===== config.mk =====
export PLATFORM = asap7
export DESIGN_NAME = bk_serial_add_seq
export DESIGN_NICKNAME = d
export VERILOG_FILES = /design/src/rtl/bk_serial_add_seq.sv
export SDC_FILE = /design/constraint.sdc
export NUM_CORES = 1
export LEC_CHECK = 0
export ABC_AREA = 1
export CAP_MARGIN = 20
export CORE_ASPECT_RATIO = 0.8
export CORE_MARGIN = 1
export CORE_UTILIZATION = 59
export CORNER = BC
export DETAILED_ROUTE_END_ITERATION = 7
export DONT_BUFFER_PORTS = 1
export HOLD_SLACK_MARGIN = 8.0
export MAX_ROUTING_LAYER = M5
export PLACE_DENSITY = 0.82
export SLEW_MARGIN = 10
export SYNTH_ARGS = -nofsm -noshare
export SYNTH_HDL_FRONTEND = slang
export SYNTH_SLANG_ARGS = --single-unit

===== constraint.sdc =====
# times in ps, capacitances in fF
create_clock -name clk -period 210 [get_ports clk]
set_input_delay 21 -clock clk [delete_from_list [all_inputs] [get_ports clk]]
set_output_delay 21 -clock clk [all_outputs]
set_load 10 [all_outputs]

===== src/rtl/bk_serial_add_seq.sv =====
// bk_serial_add_seq: serial add/sub sequencer reusing one 4-bit Brent-Kung carry-in slice, LSB nibble first.
module bk_serial_add_seq #(
  parameter int WIDTH = 16
) (
  input  logic             clk,
  input  logic             rst,
  input  logic             in_valid,
  output logic             in_ready,
  input  logic [WIDTH-1:0] in_a,
  input  logic [WIDTH-1:0] in_b,
  input  logic             in_sub,
  input  logic             in_cin,
  output logic             out_valid,
  input  logic             out_ready,
  output logic [WIDTH-1:0] out_sum,
  output logic             out_cout,
  output logic             out_ovf,
  output logic             busy
);
  localparam int NSLICE = WIDTH / 4;
  localparam int CW = NSLICE > 1 ? $clog2(NSLICE) : 1;
  typedef enum logic [1:0] {IDLE, RUN, DONE} state_t;
  state_t state, state_nx;
  logic [WIDTH-1:0] a_reg, b_reg, sum_reg, sum_nx;
  logic [CW-1:0] cnt;
  logic carry, a_msb, b_msb, accept, last;
  logic [3:0] g, p, c, ss;
  logic g10, p10, g32, p32, g20, p20, g30, p30, sc;
  // Brent-Kung prefix tree over the low nibble of the operand shift registers
  assign g = a_reg[3:0] & b_reg[3:0];
  assign p = a_reg[3:0] ^ b_reg[3:0];
  assign g10 = g[1] | (p[1] & g[0]);
  assign p10 = p[1] & p[0];
  assign g32 = g[3] | (p[3] & g[2]);
  assign p32 = p[3] & p[2];
  assign g20 = g[2] | (p[2] & g10);
  assign p20 = p[2] & p10;
  assign g30 = g32 | (p32 & g10);
  assign p30 = p32 & p10;
  assign c = {g20 | (p20 & carry), g10 | (p10 & carry), g[0] | (p[0] & carry), carry};
  assign ss = p ^ c;
  assign sc = g30 | (p30 & carry);
  assign sum_nx = WIDTH'({ss, sum_reg} >> 4);
  assign in_ready = (state == IDLE) | ((state == DONE) & out_ready);
  assign accept = in_valid & in_ready;
  assign last = (state == RUN) && (cnt == CW'(NSLICE - 1));
  assign busy = state == RUN;
  always_comb begin
    state_nx = state;
    state_nx = accept ? RUN : last ? DONE : (state == DONE && out_ready) ? IDLE : state;
  end
  always_ff @(posedge clk or posedge rst)
    if (rst) state <= IDLE;
    else state <= state_nx;
  always_ff @(posedge clk or posedge rst)
    if (rst) begin
      a_reg <= '0;
      b_reg <= '0;
      sum_reg <= '0;
      cnt <= '0;
      carry <= 1'b0;
      a_msb <= 1'b0;
      b_msb <= 1'b0;
      out_valid <= 1'b0;
      out_sum <= '0;
      out_cout <= 1'b0;
      out_ovf <= 1'b0;
    end else begin
      if (accept) begin
        a_reg <= in_a;
        b_reg <= in_b ^ {WIDTH{in_sub}};
        carry <= in_cin ^ in_sub;
        a_msb <= in_a[WIDTH-1];
        b_msb <= in_b[WIDTH-1] ^ in_sub;
        cnt <= '0;
      end else if (state == RUN) begin
        a_reg <= a_reg >> 4;
        b_reg <= b_reg >> 4;
        sum_reg <= sum_nx;
        carry <= sc;
        cnt <= cnt + 1'b1;
      end
      // the final slice's sum bit 3 becomes the result MSB
      if (last) begin
        out_valid <= 1'b1;
        out_sum <= sum_nx;
        out_cout <= sc;
        out_ovf <= (a_msb == b_msb) && (ss[3] != a_msb);
      end else if (out_ready) out_valid <= 1'b0;
    end
endmodule


## Yosys cells after proc, flatten, opt, wreduce, memory -nomap -nowiden

Index checks and enable logic that the tools add are counted.

- Input bits: 38
- Register bits after elaboration: 74
- Output and inout port bits: 21

- Equality and inequality tests: 5
- Reduce and logical (&&, ||, !) cells: 8
- Add/sub/neg operators: 1
- Mux-type cells: 13
- Bitwise operators: 30

Operators with widths:

| kind | number |
|---|---|
| $mux 16 | 4 |
| $xor 16x16->16 | 1 |
| $and 1x1->1 | 14 |
| $mux 2 | 5 |
| $or 1x1->1 | 9 |
| $xor 4x4->4 | 2 |
| $and 4x4->4 | 1 |
| $eq 2x2->1 const B | 2 |
| $mux 1 | 4 |
| $reduce_bool 2->1 | 2 |
| $logic_and 1x1->1 | 3 |
| $reduce_bool 3->1 | 1 |
| $add 2x1->2 const B | 1 |
| $eq 2x1->1 const B | 1 |
| $logic_not 2->1 | 1 |
| $reduce_and 2->1 | 1 |
| $xor 1x1->1 | 2 |
| $eq 1x1->1 | 1 |
| $ne 1x1->1 | 1 |
| $not 1->1 | 1 |

## Logic depth before layout (Yosys ltp)

Gate-level depths: netlist of run 1.

- Depth in word-level cells: 9
- Depth in mapped cells: 10

## Least setup slack after synthesis of run 1

OpenSTA, ideal clock, no wires.

- Kind: register -> register
- Start point: register a_reg[0]
- End point: register out_ovf
- Period minus slack after synthesis: 187.7 ps
- Path slack: 22.3 ps
- Buffers on the path: 0
- Data arrival time: 172.7 ps
- Library setup time: 15.0 ps
- Data required time: 195.0 ps
- Cell stages (with the launch flop): 11
- Cells stage by stage: DFFASRHQNx1 -> NOR2x1 -> NOR2x1 -> AOI21x1 -> INVx1 -> FAx1 -> INVx1 -> XOR2x2 -> INVx1 -> NAND2x1 -> AOI21x1

- Longest elaborated chain between the ends: 9

Ends and longest elaborated chain:

| item | line | text |
|---|---|---|
| start: declaration | 24 | `logic [WIDTH-1:0] a_reg, b_reg, sum_reg, sum_nx;` |
| start signal: assignment | 70 | `a_reg <= in_a;` |
| start signal: assignment | 77 | `a_reg <= a_reg >> 4;` |
| $and 4x4->4 | 30 | `assign g = a_reg[3:0] & b_reg[3:0];` |
| $and 1x1->1 | 32 | `assign g10 = g[1] \| (p[1] & g[0]);` |
| $or 1x1->1 | 32 |  |
| $and 1x1->1 | 36 | `assign g20 = g[2] \| (p[2] & g10);` |
| $or 1x1->1 | 36 |  |
| $or 1x1->1 * | 40 | `assign c = {g20 \| (p20 & carry), g10 \| (p10 & carry), g[0] \| (p[0] & carry), carry};` |
| $xor 4x4->4 * | 41 | `assign ss = p ^ c;` |
| $ne 1x1->1 * | 88 | `out_ovf <= (a_msb == b_msb) && (ss[3] != a_msb);` |
| $logic_and 1x1->1 * | 88 |  |
| end signal: assignment | 88 |  |
| end: declaration | 17 | `output logic out_ovf,` |

Every way passes the cells marked *; elsewhere a longest branch is shown, timed or not.
A chain may end at the register's enable or synchronous reset.

## Worst setup path after layout of run 1

- Start point: register b_reg[1]
- End point: register out_ovf

- Longest elaborated chain between the ends: 9

Ends and longest elaborated chain:

| item | line | text |
|---|---|---|
| start: declaration | 24 |  |
| start signal: assignment | 71 | `b_reg <= in_b ^ {WIDTH{in_sub}};` |
| start signal: assignment | 78 | `b_reg <= b_reg >> 4;` |
| $xor 4x4->4 | 31 | `assign p = a_reg[3:0] ^ b_reg[3:0];` |
| $and 1x1->1 | 32 |  |
| $or 1x1->1 | 32 |  |
| $and 1x1->1 | 36 |  |
| $or 1x1->1 | 36 |  |
| $or 1x1->1 * | 40 |  |
| $xor 4x4->4 * | 41 |  |
| $ne 1x1->1 * | 88 |  |
| $logic_and 1x1->1 * | 88 |  |

Marked as above.

==> results of run 1 <==
[per-stage QoR]
step | setup WS, ps | utilization | power (mW)
finish | 3.971 | 0.8071 | 2.982
global route | 0.8482 | 0.8071 | 3.061
CTS | 2.730 | 0.7861 | 2.912
detailed placement | 12.46 | 0.6750 | 2.361
global placement | 14.74 | 0.6750 | 2.343
floorplan | 22.31 | - | 2.207
[logic make-up after synthesis]
logic type	count (synthesis)	share of synthesized area
adders and majority gates	3	0.01051
DFF	70	0.5172
other	1	0.0008525
AOI/OAI and AO/OA	108	0.2435
buffers and inverters	78	0.08099
and+or+nand+nor	45	0.08127
xor gates and xnor gates	21	0.06564
[path summary, 6_finish.rpt]
kind,end,slack (ps),depth (start not counted)
setup reg to reg,out_ovf,4,10
hold reg to reg,b_reg[4],39,1
hold / removal,b_reg[6],12,5
setup / recovery,out_ovf,4,10
max in group asynchronous,a_reg[6],167,5
min in group clk,b_reg[6],13,5
[worst reg2reg max path: stages (launching register included)]
cell,delay (ps)
DFFASRHQNx1_ASAP7_75t_R,54
NOR2x1_ASAP7_75t_R,17
NOR2x1_ASAP7_75t_R,13
AOI21x1_ASAP7_75t_R,14
INVx1_ASAP7_75t_R,12
FAx1_ASAP7_75t_R,17
INVx1_ASAP7_75t_R,11
XOR2x2_ASAP7_75t_R,22
INVx1_ASAP7_75t_R,13
NAND2x1_ASAP7_75t_R,11
AOI21x1_ASAP7_75t_R,10
[synth_stat cells]
| cell type | count |
|---|---|
| NAND2x1_ASAP7_75t_R | 2 |
| AO21x1_ASAP7_75t_R | 25 |
| TIEHIx1_ASAP7_75t_R | 1 |
| FAx1_ASAP7_75t_R | 2 |
| XOR2x2_ASAP7_75t_R | 20 |
| BUFx2_ASAP7_75t_R | 5 |
| AND3x1_ASAP7_75t_R | 4 |
| BUFx6f_ASAP7_75t_R | 2 |
| MAJx2_ASAP7_75t_R | 1 |
| AOI21x1_ASAP7_75t_R | 7 |
| INVx3_ASAP7_75t_R | 1 |
| NOR2x2_ASAP7_75t_R | 2 |
| BUFx3_ASAP7_75t_R | 8 |
| AOI22x1_ASAP7_75t_R | 24 |
| INVx2_ASAP7_75t_R | 1 |
| AO22x1_ASAP7_75t_R | 6 |
| OAI21x1_ASAP7_75t_R | 35 |
| AO21x2_ASAP7_75t_R | 10 |
| OA21x2_ASAP7_75t_R | 1 |
| DFFASRHQNx1_ASAP7_75t_R | 70 |
| AND2x2_ASAP7_75t_R | 9 |
| NOR2x1_ASAP7_75t_R | 26 |
| XNOR2x2_ASAP7_75t_R | 1 |
| NAND2x2_ASAP7_75t_R | 2 |
| INVx1_ASAP7_75t_R | 61 |
[placed cells by master (no fill, tap or decap), drive strengths merged]
cell	instances
AND2	9
AND3	4
AO21	35
AO22	6
AOI21	7
AOI22	24
BUF	158
DFFASRHQN	70
FA	2
INV	66
MAJ	1
NAND2	4
NOR2	28
OA21	1
OAI21	35
TIEHI	70
XNOR2	1
XOR2	20
[metal layers]
layer,GRT usage,vias to the layer above,routed length (µm)
M7,-,-,0
M6,-,0,0
M5,0.03484,0,55
M4,0.03966,53,132
M3,0.2074,316,619
M2,0.2064,2095,348
M1,-,1391,-
[final cells by class]
cell class | count | area [µm²]
Clock buffer | 13 | 1.531
Clock inverter | 3 | 0.2624
Fill cell | 323 | 16.20
Inverter | 63 | 2.814
Multi-Input combinational cell | 177 | 20.63
Sequential cell | 70 | 26.54
Tap cell | 60 | 1.750
Tie cell | 70 | 3.062
Timing Repair Buffer | 145 | 11.20
[report_power, final]
part	leakage [nW]	switching (mW)	total (mW)	internal, mW
sequential	7.78	0.181	0.959	0.778
combinational	23.2	0.984	1.65	0.664
clock	1.42	0.190	0.375	0.185
total	32.4	1.36	2.98	1.63
[what timing repair did]
item                                    in CTS  in global routing
endpoints found under the setup margin       1                 10
hold endpoints to repair                    56                 17
setup buffers                                2                  2
hold buffers                               101                 21
gates resized for setup                      0                  1
==> qor_table.md, run 1 <==
| Group | Metric | This run |
|---|---|---|
| outcome | Result of the run | completed |
| floorplanning | Core area | 83.98 µm² |
| power and ir drop | Pwr/cell area | 44000 nW/µm² |
| critical path | Required @ worst endpoint | 245 ps |
| synthesis | Synth top area share | 0.5172 |
| global routing | Via count of the first global-routing pass | 3537 |
| timing | Fin Clk Skew | 4.511 ps |
| routing | Detailed-routing iteration count for the pre-antenna-repair pass | 4 |
| timing | Max transition margin | 0.7737 |
| synthesis | Share of synthesized area occupied by flip-flops and latches | 0.5172 |
| clock network | Cts bufs inserted | 9 |
| synthesis | Most area-hungry cell type in the Yosys netlist | DFFASRHQNx1_ASAP7_75t_R |
| floorplanning | Count of boundary I/O pins | 59 |
| synthesis | Post-synthesis instance area | 51.31 µm² |
| cells and area | Antenna cell count | 0 |
| cells and area | Count of placed standard cells in the final layout, fillers left out | 601 |
| critical path | Number of buffer and inverter stages on the critical path | 3 |
| clock network | CTS tree | built |
| critical path | Worst Setup End Kind | flop |
| routing | Total via count after detailed routing | 3855 |
| cells and area | # nets final | 576 |
| power and ir drop | Maximum VDD drop | 0.01600 V |
| timing | Count of endpoints failing setup in the final report | 0 |
| synthesis | Post-Syn Instances | 326 |
| timing | Setup repair after global routing missed its margin | false |
| routing | Antenna viol nets, final | 0 |
| critical path | Slowest cell on the critical path | DFFASRHQNx1_ASAP7_75t_R |
| timing | Least-Margin Pin Slew | 72.43 ps |
| place | Cell area after placement | 56.69 µm² |
| floorplanning | Die Y | 10.34 µm |
| timing | Slew Limit Fails | 0 |
| routing | Post-DR wirelength/cell | 1.923 µm |
| global routing | Maximum number of pins on one net before global-route repair | 32 |
| synthesis | Cell types with the largest area share after synthesis | DFFASRHQNx1_ASAP7_75t_R (52%), OAI21x1_ASAP7_75t_R (8.0%), AOI22x1_ASAP7_75t_R (6.8%) |
| critical path | Setup CP Type | flop to flop |
| critical path | Most frequent CP cell | INVx1_ASAP7_75t_R |
| clock network | Clock transition at the registers of the reported paths | 27 ps |
| floorplanning | Rows | 30 |
| place | Buffers on Ports | 0 |
| critical path | Kind of start point of the critical path | flop |
| critical path | Critical path origin | b_reg[1] |
| synthesis | Count of yosys warnings during synthesis | 1 |
| synthesis | Number of flip-flops and latches in the synthesized netlist | 70 |
| cells and area | Ratio of cells with drive above 1 in the final layout | 0.3900 |
| timing | Tmin final | 206.0 ps |
| global routing | First-pass GRT wire length | 1642 µm |
| place | Cell count after placement | 459 |
| timing | Fin Setup TNS | 0 ps |
| critical path | Biggest cell delay along the critical path | 54 ps |
| timing | Hold Vio Cnt, Final | 0 |
| critical path | Origin of the critical flop-to-flop path | b_reg[1] |
| global routing | Global router's overall resource usage | 0.1299 |
| floorplanning | Effective utilization at floorplan | 0.6109 |
| timing | Highest Clock Rate | 4854 MHz |
| routing | Post-route DRC | 0 |
| synthesis | Count of unique library cells instantiated by Yosys | 25 |
| global routing | Total overflow reported by the global router | 0 |
| floorplanning | Horizontal die dimension | 12.43 µm |
| place | Final Wtd Congestion | 0.5861 |
| place | Placed wire-length estimate after detailed placement | 627.3 µm |
| job | Number of max-cap violations | 0 |
| cells and area | Post-layout instance area | 67.78 µm² |
| routing | Vias per std cell | 6.414 |
| timing | Worst hold slack | 12.44 ps |
| power and ir drop | Static Leakage | 32.40 nW |
| synthesis | Avg Cell Area, Syn | 0.1574 µm² |
| critical path | Critical path cell sequence | NOR2x1, NOR2x1, AOI21x1, INVx1, FAx1, INVx1, XOR2x2, INVx1, NAND2x1, AOI21x1 |
| critical path | CP top delay family | flip-flops |
| clock network | # H-tree levels | 3 |
| timing | Portion of the clock cycle consumed by the worst path in the final layout | 0.9811 |
| cells and area | Layout overhead on the synthesized area | 32.11% |
| routing | Total Wirelength | 1156 µm |
| clock network | Clock Root Buffer | BUFx2_ASAP7_75t_R |
| clock network | Clock latency at the later pin of the worst-skew pair | 48 ps |
| clock network | Number of sinks driven by the clock tree | 70 |
| hold path | Classification of the worst-slack hold path | input port to asynchronous set/reset pin |
| floorplanning | Total die area | 128.5 µm² |
| critical path | Arrival time at the worst endpoint | 241 ps |
| clock network | Number of buffers between clock root and the deepest sink | 2 |
| critical path | Worst-path maximum fanout | 3 |
| routing | Initial DRC Count | 89 |
No activity file was read; power rests on OpenSTA's default activity.
==> run 2: changes to the inputs <==
--- a/config.mk
+++ b/config.mk
@@ -7,7 +7,7 @@
 export LEC_CHECK = 0
 export ABC_AREA = 1
 export CAP_MARGIN = 20
-export CORE_ASPECT_RATIO = 0.8
+export CORE_ASPECT_RATIO = 0.6
 export CORE_MARGIN = 1
 export CORE_UTILIZATION = 59
 export CORNER = BC
==> qor_table.md, run 2 (synthesized netlist as in run 1, its figures left out) <==
| Group | Metric | This run |
|---|---|---|
| outcome | Result of the run | completed |
| power and ir drop | Static Leakage | 32.38 nW |
| cells and area | Commonest non-fill, non-tap cells in the layout | BUFx2_ASAP7_75t_R (112), DFFASRHQNx1_ASAP7_75t_R (70), TIEHIx1_ASAP7_75t_R (70), INVx1_ASAP7_75t_R (60), OAI21x1_ASAP7_75t_R (35) |
| cells and area | Leading cell type in the layout, fill and taps excluded | BUFx2_ASAP7_75t_R |
| timing | Portion of the clock cycle consumed by the worst path in the final layout | 0.9601 |
| critical path | Kind of start point of the critical path | flop |
| floorplanning | Count of boundary I/O pins | 59 |
| clock network | Cts bufs inserted | 9 |
| critical path | Worst Setup End Kind | flop |
| timing | Tmin final | 201.6 ps |
| routing | Wire length on M2 | 392 µm |
| timing | Fin Setup TNS | 0 ps |
| critical path | Critical path cell sequence | INVx3, NAND2x2, BUFx3, OAI21x1, INVx2, AO22x1, BUFx2 |
| power and ir drop | Maximum VDD drop | 0.01109 V |
| clock network | Number of sinks driven by the clock tree | 70 |
| routing | Initial DRC Count | 71 |
| cells and area | Ratio of cells with drive above 1 in the final layout | 0.3774 |
| floorplanning | Horizontal die dimension | 14.04 µm |
| clock network | Number of buffers between clock root and the deepest sink | 2 |
| critical path | Stages on worst setup path | 7 |
| floorplanning | Effective utilization at floorplan | 0.6097 |
| hold path | Startpoint of the tightest hold check path | in_a[10] |
| timing | Highest Clock Rate | 4960 MHz |
| routing | Top Metal Used | M5 |
| timing | Count of endpoints failing setup in the final report | 0 |
| critical path | Arrival time at the worst endpoint | 234 ps |
| clock network | Clock transition at the registers of the reported paths | 16 ps |
| critical path | Worst-path maximum fanout | 11 |
| routing | Detailed-routing iteration count for the pre-antenna-repair pass | 4 |
| cells and area | Antenna cell count | 0 |
| timing | Slew Limit Fails | 0 |
| timing | Max transition margin | 0.7702 |
| routing | Post-route DRC | 0 |
| critical path | Number of buffer and inverter stages on the critical path | 4 |
| hold path | Classification of the worst-slack hold path | input port to flop |
| timing | Worst setup margin | 8.383 ps |
| power and ir drop | Total design power | 2.998 mW |
| critical path | Setup CP Type | flop to flop |
| clock network | Clock latency at the later pin of the worst-skew pair | 47 ps |
| timing | Least-Margin Pin Slew | 73.53 ps |
| cells and area | # nets final | 565 |
| routing | Total via count after detailed routing | 3723 |
| power and ir drop | Pwr/cell area | 44540 nW/µm² |
| critical path | Critical path origin | state[0] |
| routing | Routed M3 length | 522 µm |
| place | Final Wtd Congestion | 0.5687 |
| routing | Post-DR wirelength/cell | 1.857 µm |
| timing | Setup repair after global routing missed its margin | false |
| floorplanning | Total die area | 129.5 µm² |
| floorplanning | Core area | 84.16 µm² |
| place | Worst slack at placement | 13.91 ps |
| critical path | Slowest cell on the critical path | DFFASRHQNx1_ASAP7_75t_R |
| critical path | CP top delay family | buffers and inverters |
| floorplanning | Die Y | 9.223 µm |
| place | Placed wire-length estimate after detailed placement | 696.4 µm |
| routing | M4 wirelength from detailed routing | 128 µm |
| timing | Hold Vio Cnt, Final | 0 |
| critical path | Required @ worst endpoint | 243 ps |
| global routing | Total overflow reported by the global router | 0 |
| global routing | Global router's overall resource usage | 0.1376 |
| cells and area | Layout overhead on the synthesized area | 31.20% |
| clock network | CTS tree | built |
| global routing | Via count of the first global-routing pass | 3488 |
| place | Buffers on Ports | 0 |
| clock network | # H-tree levels | 3 |
| global routing | Maximum number of pins on one net before global-route repair | 29 |
| critical path | Biggest cell delay along the critical path | 50 ps |
| timing | Worst hold slack | 9.077 ps |
| floorplanning | Rows | 26 |
| critical path | Length in cells of the worst reg-to-reg path | 7 |
| clock network | Clock Root Buffer | BUFx4_ASAP7_75t_R |
| critical path | Origin of the critical flop-to-flop path | state[0] |
| hold path | Hold-critical path depth | 5 |
| cells and area | Fillers | 358 |
| job | Number of max-cap violations | 0 |
| global routing | First-pass GRT wire length | 1725 µm |
| routing | Vias per std cell | 6.397 |
| routing | Antenna viol nets, final | 0 |
| routing | Total Wirelength | 1081 µm |
| timing | Fin Clk Skew | 3.466 ps |
-- run 2: cell types whose count changed in the layout (fill, tap and decap cells not counted) --
cell,previous run,this run
BUFx2_ASAP7_75t_R,131,112
BUFx4_ASAP7_75t_R,0,9
BUFx8_ASAP7_75t_R,1,3
INVx4_ASAP7_75t_R,1,0
INVx5_ASAP7_75t_R,1,0
BUFx12_ASAP7_75t_R,3,4
BUFx3_ASAP7_75t_R,18,17
INVx3_ASAP7_75t_R,2,1
-- run 2: where the power goes --
part	switching (mW)	total [mW]	internal (mW)
Combinational	0.961	1.57	0.612
Clock	0.176	0.469	0.293
Sequential	0.176	0.956	0.781
Total	1.31	3.00	1.69
-- run 2: through the flow --
stage,area (µm²),utilization,cells
6_report,67.32,0.7999,582
5_1_grt,67.32,0.7999,582
4_1_cts,66.13,0.7859,568
3_5_place_dp,56.40,0.6701,451
3_3_place_gp,56.40,0.6701,451
2_1_floorplan,54.33,-,395
-- run 2: final timing paths --
check	end	slack, ps
setup / recovery	a_reg[14]	8
hold / removal	a_reg[10]	9
setup reg to reg	a_reg[14]	8
hold reg to reg	a_reg[7]	38
max in group asynchronous	b_reg[9]	163
min in group asynchronous	a_reg[1]	16
-- run 2: worst register-to-register path: stages, from the launching register on --
cell,delay (ps)
DFFASRHQNx1_ASAP7_75t_R,50
INVx3_ASAP7_75t_R,18
NAND2x2_ASAP7_75t_R,16
BUFx3_ASAP7_75t_R,25
OAI21x1_ASAP7_75t_R,24
INVx2_ASAP7_75t_R,22
AO22x1_ASAP7_75t_R,20
BUFx2_ASAP7_75t_R,13
-- run 2: per-layer routing --
metal / vias to the layer above / global-route usage
M7: - / -
M6: 0 / -
M5: 0 / 0.02754
M4: 40 / 0.04178
M3: 274 / 0.2051
M2: 2040 / 0.2454
M1: 1369 / -
-- run 2: cell type report --
class,instances,area (µm²),share of cell area
multi-input combinational,177,20.63,0.3065
tie,70,3.062,0.04548
timing repair buffer,134,10.38,0.1542
inverter,63,2.814,0.04180
clock buffer,16,2.377,0.03530
sequential,70,26.54,0.3942
tap,52,1.516,0.02253
-- run 2: repair_timing --
action / CTS / global route
gates resized for setup: 0 / 1
setup buffers: 0 / 3
hold buffers: 101 / 11
endpoints found under the setup margin: 0 / 3
endpoints found under the hold margin: 58 / 9
==> run 3: changes to the inputs <==
==> constraint.sdc (replaced) <==
# times in ps, capacitances in fF
create_clock -name clk -period 253 [get_ports clk]
set_input_delay 25.3 -clock clk [delete_from_list [all_inputs] [get_ports clk]]
set_output_delay 25.3 -clock clk [all_outputs]
set_load 10 [all_outputs]
==> qor_table.md, run 3 (synthesized netlist as in run 1, its figures left out) <==
| Group | Metric | This run |
|---|---|---|
| outcome | Result of the run | completed |
| global routing | M3 global-route usage | 0.1752 |
| cells and area | Leading cell type in the layout, fill and taps excluded | BUFx2_ASAP7_75t_R |
| cells and area | Commonest non-fill, non-tap cells in the layout | BUFx2_ASAP7_75t_R (91), DFFASRHQNx1_ASAP7_75t_R (70), TIEHIx1_ASAP7_75t_R (70), INVx1_ASAP7_75t_R (60), OAI21x1_ASAP7_75t_R (35) |
| cells and area | Layout overhead on the synthesized area | 23.79% |
| floorplanning | Effective utilization at floorplan | 0.6097 |
| floorplanning | Total die area | 129.5 µm² |
| clock network | Cts bufs inserted | 9 |
| global routing | First-pass GRT wire length | 1568 µm |
| critical path | Setup CP Type | flop to output port |
| global routing | Maximum number of pins on one net before global-route repair | 37 |
| power and ir drop | Static Leakage | 29.01 nW |
| floorplanning | Horizontal die dimension | 14.04 µm |
| hold path | Classification of the worst-slack hold path | input port to flop |
| clock network | CTS tree | built |
| floorplanning | Core area | 84.16 µm² |
| routing | Vias per std cell | 6.449 |
| critical path | Required @ worst endpoint | 228 ps |
| power and ir drop | Pwr/cell area | 36640 nW/µm² |
| timing | Portion of the clock cycle consumed by the worst path in the final layout | 0.9141 |
| cells and area | Ratio of cells with drive above 1 in the final layout | 0.3259 |
| timing | Least-Margin Pin Slew | 91.41 ps |
| place | Final Wtd Congestion | 0.5825 |
| floorplanning | Rows | 26 |
| place | Placed wire-length estimate after detailed placement | 656.9 µm |
| routing | Initial DRC Count | 125 |
| critical path | Worst-path maximum fanout | 36 |
| routing | Total Wirelength | 955 µm |
| global routing | Global router's overall resource usage | 0.1242 |
| place | Buffers on Ports | 0 |
| floorplanning | Die Y | 9.223 µm |
| timing | Hold Vio Cnt, Final | 0 |
| timing | Max transition margin | 0.7143 |
| global routing | Global-route track usage on M2 | 0.2305 |
| clock network | Clock latency at the later pin of the worst-skew pair | 47 ps |
| timing | Fin Clk Skew | 2.858 ps |
| routing | Post-route DRC | 0 |
| routing | Total via count after detailed routing | 3502 |
| clock network | Clock transition at the registers of the reported paths | 15 ps |
| global routing | Total overflow reported by the global router | 0 |
| clock network | Number of buffers between clock root and the deepest sink | 2 |
| floorplanning | Count of boundary I/O pins | 59 |
| critical path | Critical path origin | state[1] |
| global routing | Layer with the highest usage | M2 |
| global routing | Via count of the first global-routing pass | 3294 |
| timing | Setup repair after global routing missed its margin | false |
| clock network | Clock Root Buffer | BUFx4_ASAP7_75t_R |
| timing | Slew Limit Fails | 0 |
| critical path | Origin of the critical flop-to-flop path | state[1] |
| cells and area | Antenna cell count | 0 |
| routing | Antenna viol nets, final | 0 |
| cells and area | # nets final | 527 |
| power and ir drop | Maximum VDD drop | 0.01105 V |
| clock network | Number of sinks driven by the clock tree | 70 |
| hold path | Startpoint of the tightest hold check path | out_ready |
| critical path | Worst Setup End Kind | output port |
| cells and area | Post-layout instance area | 63.51 µm² |
| timing | Fin Setup TNS | 0 ps |
| critical path | Arrival time at the worst endpoint | 206 ps |
| critical path | Kind of start point of the critical path | flop |
| job | Number of max-cap violations | 0 |
| place | Cell area after placement | 55.37 µm² |
| clock network | # H-tree levels | 3 |
| timing | Highest Clock Rate | 4324 MHz |
| global routing | GR Util M4 | 0.03312 |
| timing | Count of endpoints failing setup in the final report | 0 |
| timing | Tmin final | 231.3 ps |
| routing | Post-DR wirelength/cell | 1.759 µm |
| routing | Detailed-routing iteration count for the pre-antenna-repair pass | 4 |
[run 3: cell count changes in the layout (fill, tap and decap cells not counted)]
cell	previous run	this run
NOR2x2_ASAP7_75t_R	3	2
BUFx8_ASAP7_75t_R	3	2
NOR2x1_ASAP7_75t_R	25	26
BUFx12_ASAP7_75t_R	4	1
BUFx3_ASAP7_75t_R	17	5
BUFx2_ASAP7_75t_R	112	91
BUFx6f_ASAP7_75t_R	5	3
[run 3: final timing paths]
check                              endpoint  slack, ps  depth (start not counted)
worst min-delay path              out_valid         10                          4
max in group asynchronous       out_sum[11]        181                          5
worst max-delay path                   busy         22                          3
min in group asynchronous          a_reg[5]         15                          4
worst min register to register     b_reg[7]         38                          1
worst max register to register     a_reg[0]         29                          7
[run 3: what timing repair did]
action                                 4_1_cts  5_1_grt
resized for setup                            0        0
hold buffers                                84        4
endpoints found under the hold margin       69        4
setup buffers                                0        0
[run 3: area by class of cell]
| type | instances | area (µm²) |
|---|---|---|
| flip-flops and latches | 70 | 26.54 |
| fillers | 404 | 20.65 |
| multi-input cells | 177 | 20.57 |
| repair buffers | 96 | 7.290 |
| tie cells | 70 | 3.062 |
| inverters | 63 | 2.814 |
| clock buffers | 15 | 1.720 |
| well taps | 52 | 1.516 |
[run 3: metal layers]
metal | wire length (µm) | up-vias
M7 | 0 | -
M6 | 0 | 0
M5 | 39 | 0
M4 | 107 | 51
M3 | 448 | 234
M2 | 360 | 1925
M1 | - | 1292
[run 3: where the power goes]
group | leakage [nW] | switching [mW] | internal, mW
combinational | 19.9 | 0.755 | 0.465
sequential | 7.78 | 0.160 | 0.649
clock | 1.35 | 0.136 | 0.161
total | 29.0 | 1.05 | 1.28
[run 3: metrics by stage]
stage / worst slack, ps / utilization / instances / total power, mW / hold WS [ps]
CTS: 29.86 / 0.7512 / 539 / 2.323 / 8.125
global route: 19.60 / 0.7547 / 543 / 2.401 / 8.048
global placement: 55.56 / 0.6580 / 440 / 1.901 / 25.62
floorplan: 65.31 / - / 395 / 1.832 / 25.29
detailed placement: 52.04 / 0.6580 / 440 / 1.920 / 25.71
finish: 21.74 / 0.7547 / 543 / 2.327 / 9.895
[run 3: critical path, cell delays in order, from the launching register on]
cell	delay, ps
DFFASRHQNx1_ASAP7_75t_R	70
INVx1_ASAP7_75t_R	27
NOR2x2_ASAP7_75t_R	10
BUFx6f_ASAP7_75t_R	30
